<file path="src/rtl/pll_reset_sequencer.sv">
// Bring-up sequencer for the HDMI clocking chain: rPLL reset, lock qualification,
// divider release, settle, then game reset release; restarts on lock loss or request.
module pll_reset_sequencer #(
    parameter int PLL_RST_CYCLES = 16,
    parameter int LOCK_STABLE    = 64,
    parameter int LOCK_TIMEOUT   = 65536,
    parameter int SETTLE_CYCLES  = 32,
    parameter int MAX_RETRIES    = 7
) (
    input  logic       clk_i,
    input  logic       rst_n_i,
    input  logic       pll_lock_i,
    input  logic       restart_i,
    output logic       pll_rst_o,
    output logic       div_rst_n_o,
    output logic       sys_rst_o,
    output logic       ready_o,
    output logic       fail_o,
    output logic [2:0] state_o,
    output logic [2:0] retry_cnt_o,
    output logic [7:0] lock_lost_cnt_o
);

    localparam int MAX_AB  = (PLL_RST_CYCLES > LOCK_STABLE) ? PLL_RST_CYCLES : LOCK_STABLE;
    localparam int MAX_CD  = (LOCK_TIMEOUT > SETTLE_CYCLES) ? LOCK_TIMEOUT : SETTLE_CYCLES;
    localparam int MAX_ALL = (MAX_AB > MAX_CD) ? MAX_AB : MAX_CD;
    localparam int CW      = $clog2(MAX_ALL) + 1;

    localparam logic [CW-1:0] PLL_RST_LAST = CW'(PLL_RST_CYCLES - 1);
    localparam logic [CW-1:0] STABLE_LAST  = CW'(LOCK_STABLE - 1);
    localparam logic [CW-1:0] TIMEOUT_LAST = CW'(LOCK_TIMEOUT - 1);
    localparam logic [CW-1:0] SETTLE_LAST  = CW'(SETTLE_CYCLES - 1);
    localparam logic [2:0]    RETRY_LIMIT  = 3'(MAX_RETRIES);

    typedef enum logic [2:0] {
        ST_PLL_RST   = 3'd0,
        ST_WAIT_LOCK = 3'd1,
        ST_DIV_EN    = 3'd2,
        ST_RUN       = 3'd3,
        ST_FAIL      = 3'd4
    } state_t;

    state_t        state_q, state_d;
    logic [CW-1:0] cnt_q, cnt_d;
    logic [CW-1:0] stab_q, stab_d;
    logic [2:0]    retry_q, retry_d;
    logic [7:0]    lost_q, lost_d;
    logic          sync1_q, lock_s_q;

    always_ff @(posedge clk_i) begin
        if (!rst_n_i) begin
            state_q  <= ST_PLL_RST;
            cnt_q    <= '0;
            stab_q   <= '0;
            retry_q  <= '0;
            lost_q   <= '0;
            sync1_q  <= 1'b0;
            lock_s_q <= 1'b0;
        end else begin
            state_q  <= state_d;
            cnt_q    <= cnt_d;
            stab_q   <= stab_d;
            retry_q  <= retry_d;
            lost_q   <= lost_d;
            sync1_q  <= pll_lock_i;
            lock_s_q <= sync1_q;
        end
    end

    always_comb begin
        state_d = state_q;
        cnt_d   = cnt_q + CW'(1);
        stab_d  = '0;
        retry_d = retry_q;
        lost_d  = lost_q;

        unique case (state_q)
            ST_PLL_RST: begin
                if (cnt_q == PLL_RST_LAST) state_d = ST_WAIT_LOCK;
            end
            ST_WAIT_LOCK: begin
                stab_d = lock_s_q ? (stab_q + CW'(1)) : '0;
                // A qualified lock beats a timeout landing on the same cycle
                if (lock_s_q && (stab_q == STABLE_LAST)) begin
                    state_d = ST_DIV_EN;
                end else if (cnt_q == TIMEOUT_LAST) begin
                    if (retry_q == RETRY_LIMIT) begin
                        state_d = ST_FAIL;
                    end else begin
                        retry_d = retry_q + 3'd1;
                        state_d = ST_PLL_RST;
                    end
                end
            end
            ST_DIV_EN: begin
                if (!lock_s_q) begin
                    state_d = ST_PLL_RST;
                    if (lost_q != 8'hFF) lost_d = lost_q + 8'd1;
                end else if (cnt_q == SETTLE_LAST) begin
                    state_d = ST_RUN;
                    retry_d = '0;
                end
            end
            ST_RUN: begin
                cnt_d = cnt_q;
                if (!lock_s_q) begin
                    state_d = ST_PLL_RST;
                    if (lost_q != 8'hFF) lost_d = lost_q + 8'd1;
                end
            end
            ST_FAIL: begin
                cnt_d = cnt_q;
            end
            default: begin
                state_d = ST_PLL_RST;
            end
        endcase

        // Restart overrides everything, including a coincident lock-loss count
        if (restart_i && (state_q != ST_PLL_RST)) begin
            state_d = ST_PLL_RST;
            retry_d = '0;
            lost_d  = lost_q;
        end

        if (state_d != state_q) begin
            cnt_d  = '0;
            stab_d = '0;
        end
    end

    always_comb begin
        pll_rst_o   = 1'b0;
        div_rst_n_o = 1'b0;
        sys_rst_o   = 1'b1;
        ready_o     = 1'b0;
        fail_o      = 1'b0;
        unique case (state_q)
            ST_PLL_RST:   pll_rst_o = 1'b1;
            ST_WAIT_LOCK: ;
            ST_DIV_EN:    div_rst_n_o = 1'b1;
            ST_RUN: begin
                div_rst_n_o = 1'b1;
                sys_rst_o   = 1'b0;
                ready_o     = 1'b1;
            end
            ST_FAIL: begin
                pll_rst_o = 1'b1;
                fail_o    = 1'b1;
            end
            default:      pll_rst_o = 1'b1;
        endcase
    end

    assign state_o         = state_q;
    assign retry_cnt_o     = retry_q;
    assign lock_lost_cnt_o = lost_q;

endmodule

</file>
<file path="config.mk">
export PLATFORM = asap7
export DESIGN_NAME = pll_reset_sequencer
export DESIGN_NICKNAME = d
export VERILOG_FILES = /design/src/rtl/pll_reset_sequencer.sv
export SDC_FILE = /design/constraint.sdc
export NUM_CORES = 1
export LEC_CHECK = 0
export ABC_AREA = 1
export BUFFER_PORTS_ARGS = -buffer_cell BUFx4_ASAP7_75t_R
export CORE_AREA = 1 1 8.7 10.7
export CORNER = BC
export CTS_BUF_LIST = BUFx8_ASAP7_75t_R
export DETAILED_ROUTE_END_ITERATION = 7
export DIE_AREA = 0 0 9.7 11.7
export PLACE_DENSITY = 0.87
export SYNTH_ARGS = -nofsm -noshare
export SYNTH_HDL_FRONTEND = slang
export SYNTH_SLANG_ARGS = --single-unit
</file>
<file path="constraint.sdc">
# times in ps, capacitances in fF
create_clock -name clk_i -period 330 [get_ports clk_i]
set_input_delay 49.5 -clock clk_i [delete_from_list [all_inputs] [get_ports clk_i]]
set_output_delay 49.5 -clock clk_i [all_outputs]
set_load 2 [all_outputs]
</file>
==> metrics.txt, run 1 <==
CP bufs+invs=2; clock buffer count from CTS=5; CP max stage cell=DFFHQNx1; share of cells above drive strength 1=27.6%; via count=2514; largest family of logic cells by synthesized area=simple AND/OR/NAND/NOR gates; Post-Layout Inst Area=slightly below 50 um^2; Worst-Margin Slew=77.0 ps; DR DRC count=0; Worst EP arrival=approximately 310 ps; worst hold start=pll_lock_i; Synth Warn #=1; initial DRC count=37; Rel. slew slack=75.9%; worst setup path start=stab_q[0]; most common cell in the netlist=DFFHQNx1; RR Startpoint=stab_q[0]; Async S/R FF share, synth=0%; Initial Util=60.3%; Cell variety after synth=29; CTS Sinks=50; hold_ws=around 28 ps; setup TNS=0 ps; post-synthesis xor/xnor area fraction=8.08%; Die Wd=between 9 and 10 um; vias in the first global route=2529; Pre-antenna DRT Iters=3; GRT Total Usage=7.17%; IO Port Bufs=22; crit-path max FO=12; Pleak=29.4 nW; CP cell instances=NOR3x1 -> NAND3x1 -> INVx1 -> AOI21x1 -> AOI21x1 -> NOR2x1 -> XOR2x2 -> NAND3x2 -> BUFx6f -> AOI21x1; Min Clock Period, post-route=281 ps; Post-Synthesis Cell Area=43.7 um^2; largest net degree at the start of global routing=16; outcome=finished, final reports clean; fmax=around 3600 MHz; Worst setup SP type=flop; top cells by area, synth=DFFHQNx1, NAND2x1, NOR2x1; root buffer cell=BUFx8; final hold violation count=0; Resize count post-CTS=0; synthesized flop and latch total=50; core area=72.5 um^2; RSZ-0062 raised after global routing=false; total gr overflow=0; CP Capture Type=flop; DR WL M3=351 um; Mapped Nets=330; delay-heaviest family, CP=simple AND/OR/NAND/NOR gates; crit share post-route=85.2%; post-DP HPWL=510 um; post-synthesis sequential area ratio=approximately 33%; Die Ht=about 12 um; vias per cell=5.96; adder-cell share of the synthesized area=0%; Compound-Gate Fraction of Synth Area=between 10% and 20%; drt wl/cell=1.46 um; Synth top cells by count=DFFHQNx1, NAND2x1, INVx1, NOR2x1, NOR3x1; simple-gate portion of the synthesized area=40.7%; Post-CTS Setup Inserts=0; Design Power=401 uW; Antenna diodes=0; Final Max Slew Viols=0; Req. time, crit path=356 ps; Die ar.=around 110 um^2; max incr delay on CP=52 ps; total wire length=618 um; H-Tree Depth=2; Mean Syn Cell Area=approximately 0.13 um^2; area share of the largest cell type after synthesis=33.4%; prevailing post-synth register cell=DFFHQNx1; TritonCTS clock tree=built; Placer Congestion=0.522; VDD IR max=around 2.7 mV; P&R area growth vs syn=10.4%; hold buffers post-CTS=0; PwrDens=8320 nW/um^2; leading area contributor after synthesis=DFFHQNx1; clock skew=3.87 ps; CTS max path bufs=2; worst hold path class=in2reg; routed wl M4=a little over 30 um; Final ANT Viol Nets=0; I/O pins=23; setup violators final=0; Post-Syn Instances=around 330; wl on M2=215 um; Cell Area, Placed=approximately 47 um^2; first-pass GRT wire length=1090 um; CP most frequent cell=AOI21x1; Max-Cap Viols=0; Final nets=355; row cnt=35; Clock transition at path regs=between 15 and 20 ps; critical path class=reg2reg; Clk Latency, worst-skew pair=39 ps
-- final timing paths --
| path | end | slack, ps | depth (start not counted) |
|---|---|---|---|
| max | cnt_q[15] | 49 | 10 |
| min | sync1_q | 28 | 2 |
| max reg2reg | cnt_q[15] | 49 | 10 |
| min reg2reg | lock_s_q | 31 | 1 |
-- flip-flops by register name, summed over array words and instances (netlist names) --
register / flops
stab_q: 17
cnt_q: 17
retry_cnt_o: 3
sync1_q: 1
lock_lost_cnt_o: 8
lock_s_q: 1
state_o: 3
-- cell type report --
type                       instances  area, um^2
multi-input combinational        225        25.9
fill                             341        24.2
sequential                        50        14.6
timing repair buffer              26        2.65
tap                               70        2.04
inverter                          43        1.97
clock buffer                       5       0.875
clock inverter                     3       0.204
-- logic make-up after synthesis --
group	Yosys count
and+or+nand+nor	160
buffers and inverters	51
DFF	50
AOI/OAI and AO/OA	43
xor gates and xnor gates	22
-- cell usage in the layout (no fill, tap or decap), types with 2 or more instances in the layout --
cell type | Yosys | final
AND2x2 | 10 | 10
NOR3x2 | 4 | 4
NOR2x1 | 40 | 40
INVx2 | 2 | 3
NAND2x1 | 45 | 45
BUFx4 | 0 | 22
AOI21x1 | 9 | 9
DFFHQNx1 | 50 | 50
INVx5 | 1 | 2
OR4x1 | 3 | 3
BUFx3 | 0 | 3
AND3x1 | 13 | 13
OA21x2 | 8 | 8
OAI21x1 | 11 | 11
XNOR2x2 | 7 | 7
XOR2x2 | 15 | 15
NOR3x1 | 17 | 17
BUFx8 | 0 | 5
NAND3x1 | 7 | 7
OR5x1 | 4 | 4
INVx1 | 40 | 41
AO21x1 | 13 | 13
NOR2x2 | 13 | 13
-- stage by stage --
stage	util (%)	worst slack [ps]	std cells
finish	66.6	49.0	422
global route	66.6	37.8	422
CTS	66.6	51.6	422
detailed placement	65.1	51.2	414
global placement	65.1	56.2	414
floorplan	-	83.6	326
-- report_power, final --
group | switching [mW] | internal, mW | total [mW]
Clock | 0.0779 | 0.0731 | 0.151
Sequential | 0.00224 | 0.230 | 0.232
Combinational | 0.0115 | 0.00697 | 0.0185
-- routing by layer --
| layer | vias up | GRT usage [%] | share of wire [%] |
|---|---|---|---|
| M5 | 0 | 2.19 | 3.2 |
| M6 | 0 | 0 | 0 |
| M1 | 1080 | - | - |
| M7 | - | 0 | 0 |
| M4 | 22 | 1.65 | 5.0 |
| M2 | 1315 | 14.0 | 35 |
| M3 | 97 | 16.7 | 57 |
No activity file was read; power rests on OpenSTA's default activity.
==> run 2: changes to the inputs <==
--- a/config.mk
+++ b/config.mk
@@ -7,12 +7,13 @@
 export LEC_CHECK = 0
 export ABC_AREA = 1
 export BUFFER_PORTS_ARGS = -buffer_cell BUFx4_ASAP7_75t_R
-export CORE_AREA = 1 1 8.7 10.7
+export CORE_AREA = 1 1 8.8 10.9
 export CORNER = BC
 export CTS_BUF_LIST = BUFx8_ASAP7_75t_R
 export DETAILED_ROUTE_END_ITERATION = 7
-export DIE_AREA = 0 0 9.7 11.7
-export PLACE_DENSITY = 0.87
+export DIE_AREA = 0 0 9.8 11.9
+export GPL_TIMING_DRIVEN = 0
+export PLACE_DENSITY = 0.85
 export SYNTH_ARGS = -nofsm -noshare
 export SYNTH_HDL_FRONTEND = slang
 export SYNTH_SLANG_ARGS = --single-unit
==> run 2 against run 1 <==
  * Global-route usage down 0.053 points
  * Via count up 0.28%
  * Count of clock-buffer cells in the layout unchanged
  * First-iteration DRC count up 35%
  * Final cell count up 1.2%
  * Core utilization down 0.88 points
  * Design area up 2.2%
  * Critical path depth unchanged
  * Largest cell class unchanged
==> metrics.txt, run 2 (synthesis gave the netlist of run 1 again) <==
max incr delay on CP=52 ps (about the same); setup violators final=0 (unchanged); clock buffer count from CTS=5 (unchanged); core area=75.1 um^2 (+3.6%); Die Ht=11.9 um (+1.7%); Design Power=414 uW (+3.2%); Req. time, crit path=358 ps (about the same); Resize count post-CTS=0 (unchanged); row cnt=36 (+2.9%); Cell Area, Placed=47.9 um^2 (+1.6%); vias per cell=5.90 (-0.90%); Worst setup SP type=flop; TritonCTS clock tree=built; CP Capture Type=flop; Clock power frac=39.0% (+1.4 points); GRT Total Usage=7.12% (-0.053 points); crit-path max FO=10 (-2); placed cell count=419 (+1.2%); Post-Layout Inst Area=49.3 um^2 (+2.2%); RSZ-0062 raised after global routing=false; Die Wd=9.80 um (+1.0%); Placement Setup Slack=65.2 ps (+14.0 ps); Worst-Margin Slew=76.4 ps (-0.591 ps); Final ANT Viol Nets=0 (unchanged); commonest non-fill, non-tap cell in the layout=DFFHQNx1; vias in the first global route=2638 (+4.3%); outcome=finished, final reports clean; hold_ws=27.1 ps (-1.00 ps); largest net degree at the start of global routing=18 (+2); I/O pins=23 (unchanged); drt wl/cell=1.44 um (-1.3%); Initial Util=58.2% (-2.1 points); VDD IR max=2.66 mV (-1.9%); CP cell instances=NOR3x1 -> NAND3x1 -> INVx1 -> AOI21x1 -> AOI21x1 -> NOR2x1 -> XOR2x2 -> NAND3x2 -> BUFx12f -> NOR3x2; Placer Congestion=0.532 (+1.9%); total gr overflow=0 (unchanged); post-DP HPWL=498 um (-2.4%); Flop pwr share=55.9% (-1.9 points); clock skew=2.95 ps (-0.911 ps); CP max stage cell=DFFHQNx1; post-layout util=65.7% (-0.88 points); Max-Cap Viols=0 (unchanged); Die ar.=117 um^2 (+2.8%); Int Pwr=314 uW (+1.4%); IO Port Bufs=21 (-4.5%); Clk Latency, worst-skew pair=39 ps (about the same); Post-CTS Setup Inserts=0 (unchanged); combinational power share=5.0% (+0.4 points); CTS max path bufs=2 (unchanged); most frequent cells in the layout=DFFHQNx1, NAND2x1, INVx1, NOR2x1, BUFx4; DR DRC count=0 (unchanged); P&R area growth vs syn=12.8%; hold buffers post-CTS=0 (unchanged); H-Tree Depth=2 (unchanged); CTS Sinks=50 (unchanged); Rel. slew slack=76.1% (+0.18 points); crit share post-route=80.1% (-5.1 points); Clock transition at path regs=16 ps (about the same); Pleak=30.4 nW (+3.3%); worst hold path class=in2reg; fin cells=427 (+1.2%); total wire length=617 um (-0.16%); setup TNS=0 ps (unchanged); PwrDens=8400 nW/um^2 (+0.98%); Switching Fraction=24.2% (+1.3 points); Worst EP arrival=292 ps (-15 ps); via count=2521 (+0.28%); fmax=3780 MHz (+6.3%); Antenna diodes=0 (unchanged); first-pass GRT wire length=1090 um (-0.18%); final hold violation count=0 (unchanged); Final WS setup=65.7 ps (+16.8 ps); initial DRC count=50 (+35%); critical path class=reg2reg; CP most frequent cell=AOI21x1; Final nets=358 (+0.85%); root buffer cell=BUFx8; Min Clock Period, post-route=264 ps (-16.8 ps); share of cells above drive strength 1=28.5% (+0.89 points); Final Max Slew Viols=0 (unchanged); NetSw=100 uW (+9.3%); Pre-antenna DRT Iters=3 (unchanged)
[run 2: cell count changes in the layout (fill, tap and decap cells not counted), sizes merged]
| cell | previous run | this run |
|---|---|---|
| INV | 46 | 45 |
| CKINVDC | 0 | 1 |
| BUF | 31 | 34 |
[run 2: worst paths after layout]
path,from,to,cells after the start,slack (ps)
setup / recovery,stab_q[0],stab_q[14],10,66
hold / removal,pll_lock_i,sync1_q,2,27
setup reg to reg,stab_q[0],stab_q[14],10,66
hold reg to reg,sync1_q,lock_s_q,1,35
[run 2: critical path, delay by kind of cell, from the launching register on]
family,cells,cell delay (ps)
xor gates and xnor gates,1,29
AOI/OAI and AO/OA,2,22
DFF,1,52
buffers and inverters,2,45
and+or+nand+nor,5,99
[run 2: power by group through the flow]
| stage | sequential, mW | combinational (mW) | clock (mW) |
|---|---|---|---|
| detailed placement | 0.240 | 0.0211 | 0 |
| global placement | 0.240 | 0.0208 | 0 |
| CTS | 0.232 | 0.0211 | 0.164 |
| floorplan | 0.240 | 0.0188 | 0 |
| global route | 0.232 | 0.0216 | 0.171 |
| finish | 0.232 | 0.0209 | 0.162 |
[run 2: final cells by class]
class,count,area (um^2)
clock buffers,5,0.875
well taps,72,2.10
flip-flops and latches,50,14.6
inverters,43,1.97
plain buffers,8,1.22
repair buffers,21,2.14
fillers,374,25.8
clock inverters,3,0.496
multi-input cells,225,25.9
[run 2: per-layer routing]
| metal | wire, um | track usage (%) | part of all wire, % |
|---|---|---|---|
| M7 | 0 | 0 | 0 |
| M6 | 0 | 0 | 0 |
| M5 | 23 | 2.95 | 3.7 |
| M4 | 25 | 1.72 | 4.1 |
| M3 | 335 | 16.4 | 54 |
| M2 | 233 | 13.4 | 38 |
==> run 3: changes to the inputs <==
==> constraint.sdc (replaced) <==
# times in ps, capacitances in fF
create_clock -name clk_i -period 270 [get_ports clk_i]
set_input_delay 40.5 -clock clk_i [delete_from_list [all_inputs] [get_ports clk_i]]
set_output_delay 40.5 -clock clk_i [all_outputs]
set_load 2 [all_outputs]
==> run 3 against run 2 <==
  * Design area increased by 0.27%
  * First-iteration DRC count decreased by 6.0%
  * Final cell count unchanged
  * Count of clock-buffer cells in the layout unchanged
==> metrics.txt, run 3 (synthesis gave the netlist of run 1 again) <==
Pre-antenna DRT Iters=3 (unchanged); sequential standard cell area=14.6 um^2 (unchanged); clock skew=2.94 ps (-0.0110 ps); Worst EP arrival=290 ps (-2 ps); root buffer cell=BUFx8; share of cells above drive strength 1=28.7% (+0.28 points); Pleak=30.5 nW (+0.30%); total gr overflow=0 (unchanged); clock buffer count from CTS=5 (unchanged); crit share post-route=97.0% (+17 points); Final ANT Viol Nets=0 (unchanged); most frequent cells in the layout=DFFHQNx1, NAND2x1, INVx1, NOR2x1, BUFx4; vias in the first global route=2638 (unchanged); CP Capture Point=stab_q[14]; total wire length=617 um (unchanged); R2R cell count=10 (unchanged); Initial Util=58.2% (unchanged); DR DRC count=0 (unchanged); Max-Cap Viols=0 (unchanged); GRT Total Usage=7.12% (unchanged); Final Max Slew Viols=0 (unchanged); fmax=3820 MHz (+0.93%); multi-input logic area=26.0 um^2 (+0.51%); Final WS setup=8.17 ps (-57.6 ps); critical path class=reg2reg; Die Ht=11.9 um (unchanged); crit-path max FO=10 (unchanged); H-Tree Depth=2 (unchanged); Die Wd=9.80 um (unchanged); largest net degree at the start of global routing=18 (unchanged); RR Startpoint=cnt_q[0]; RSZ-0062 raised after global routing=false; worst hold path class=in2reg; Worst-Margin Slew=76.0 ps (-0.432 ps); wl on M2=232 um (-0.43%); Placer Congestion=0.532 (unchanged); TritonCTS clock tree=built; post-DP HPWL=498 um (unchanged); first-pass GRT wire length=1090 um (unchanged); commonest non-fill, non-tap cell in the layout=DFFHQNx1; Clock transition at path regs=16 ps (about the same); I/O pins=23 (unchanged); Placement Setup Slack=5.21 ps (-60.0 ps); Clk Latency, worst-skew pair=39 ps (about the same); Die ar.=117 um^2 (unchanged); PwrDens=10200 nW/um^2 (+22%); via count=2521 (unchanged); R2R Path End=stab_q[14]; FILL cells=374 (unchanged); DR top layer=M5; final hold violation count=0 (unchanged); hold buffers post-CTS=0 (unchanged); drt wl/cell=1.44 um (unchanged); Min Clock Period, post-route=262 ps (-2.43 ps); initial DRC count=47 (-6.0%); worst setup path start=cnt_q[0]; IO Port Bufs=21 (unchanged); Antenna diodes=0 (unchanged); DR WL M3=334 um (-0.30%); setup TNS=0 ps (unchanged); row cnt=36 (unchanged); CTS max path bufs=2 (unchanged); Final nets=358 (unchanged); routed wl M4=26 um (+4.0%); Req. time, crit path=298 ps (-60 ps); Rel. slew slack=76.2% (+0.13 points); setup violators final=0 (unchanged); outcome=finished, final reports clean; core area=75.1 um^2 (unchanged); R2R Setup Slk=8 ps (-58 ps); Worst setup SP type=flop; CTS Sinks=50 (unchanged); vias per cell=5.90 (unchanged); VDD IR max=3.25 mV (+22%); CP Capture Type=flop; P&R area growth vs syn=13.2%
## run 3: cell types whose count changed in the layout (fill, tap and decap cells not counted)
cell,before,now
NAND3x2,1,2
NAND3x1,7,6
## run 3: power breakdown
part,internal (mW),switching [mW]
combinational,0.0109,0.0146
clock,0.0926,0.105
sequential,0.280,0.00277
total,0.384,0.122
## run 3: worst min path at each step
stage / startpoint / end / slack [ps] / depth (start not counted)
global placement: sync1_q / lock_s_q / 33 / 1
global route: pll_lock_i / sync1_q / 17 / 2
detailed placement: sync1_q / lock_s_q / 34 / 1
floorplan: sync1_q / lock_s_q / 33 / 1
CTS: pll_lock_i / sync1_q / 18 / 2
finish: pll_lock_i / sync1_q / 18 / 2
## run 3: layer usage
layer | vias to the layer above | GRT usage (%)
M6 | 0 | 0
M7 | - | 0
M3 | 60 | 16.4
M2 | 1353 | 13.4
M1 | 1086 | -
M4 | 22 | 1.72
M5 | 0 | 2.95
## run 3: cell type report
type | instances | area share (%)
Multi-Input combinational cell | 225 | 52.7
Sequential cell | 50 | 29.5
Timing Repair Buffer | 21 | 4.34
Tap cell | 72 | 4.25
Inverter | 43 | 3.98
Buffer | 8 | 2.48
Clock buffer | 5 | 1.77
Clock inverter | 3 | 1.00
## run 3: metrics by stage
stage	hold WS [ps]	utilization (%)	instances	total power, mW	cell area (um^2)
CTS	18.5	65.7	427	0.510	49.3
detailed placement	33.8	63.8	419	0.319	47.9
floorplan	32.8	-	326	0.316	43.7
global placement	33.2	63.8	419	0.318	47.9
finish	18.1	65.9	427	0.506	49.4
global route	17.3	65.9	427	0.518	49.4
## run 3: worst max-delay path: stages, from the launching register on
cell      delay, ps
DFFHQNx1         56
NOR2x2           20
NAND2x1          25
NOR2x1           17
AND3x1           19
NOR2x1           11
OAI21x1          11
XOR2x2           30
NAND3x2          21
BUFx12f          26
NOR3x2            8
## run 3: timing repair
item	in CTS	in global routing
setup endpoints to repair	0	26
gates resized for setup	0	1
setup buffers	0	0
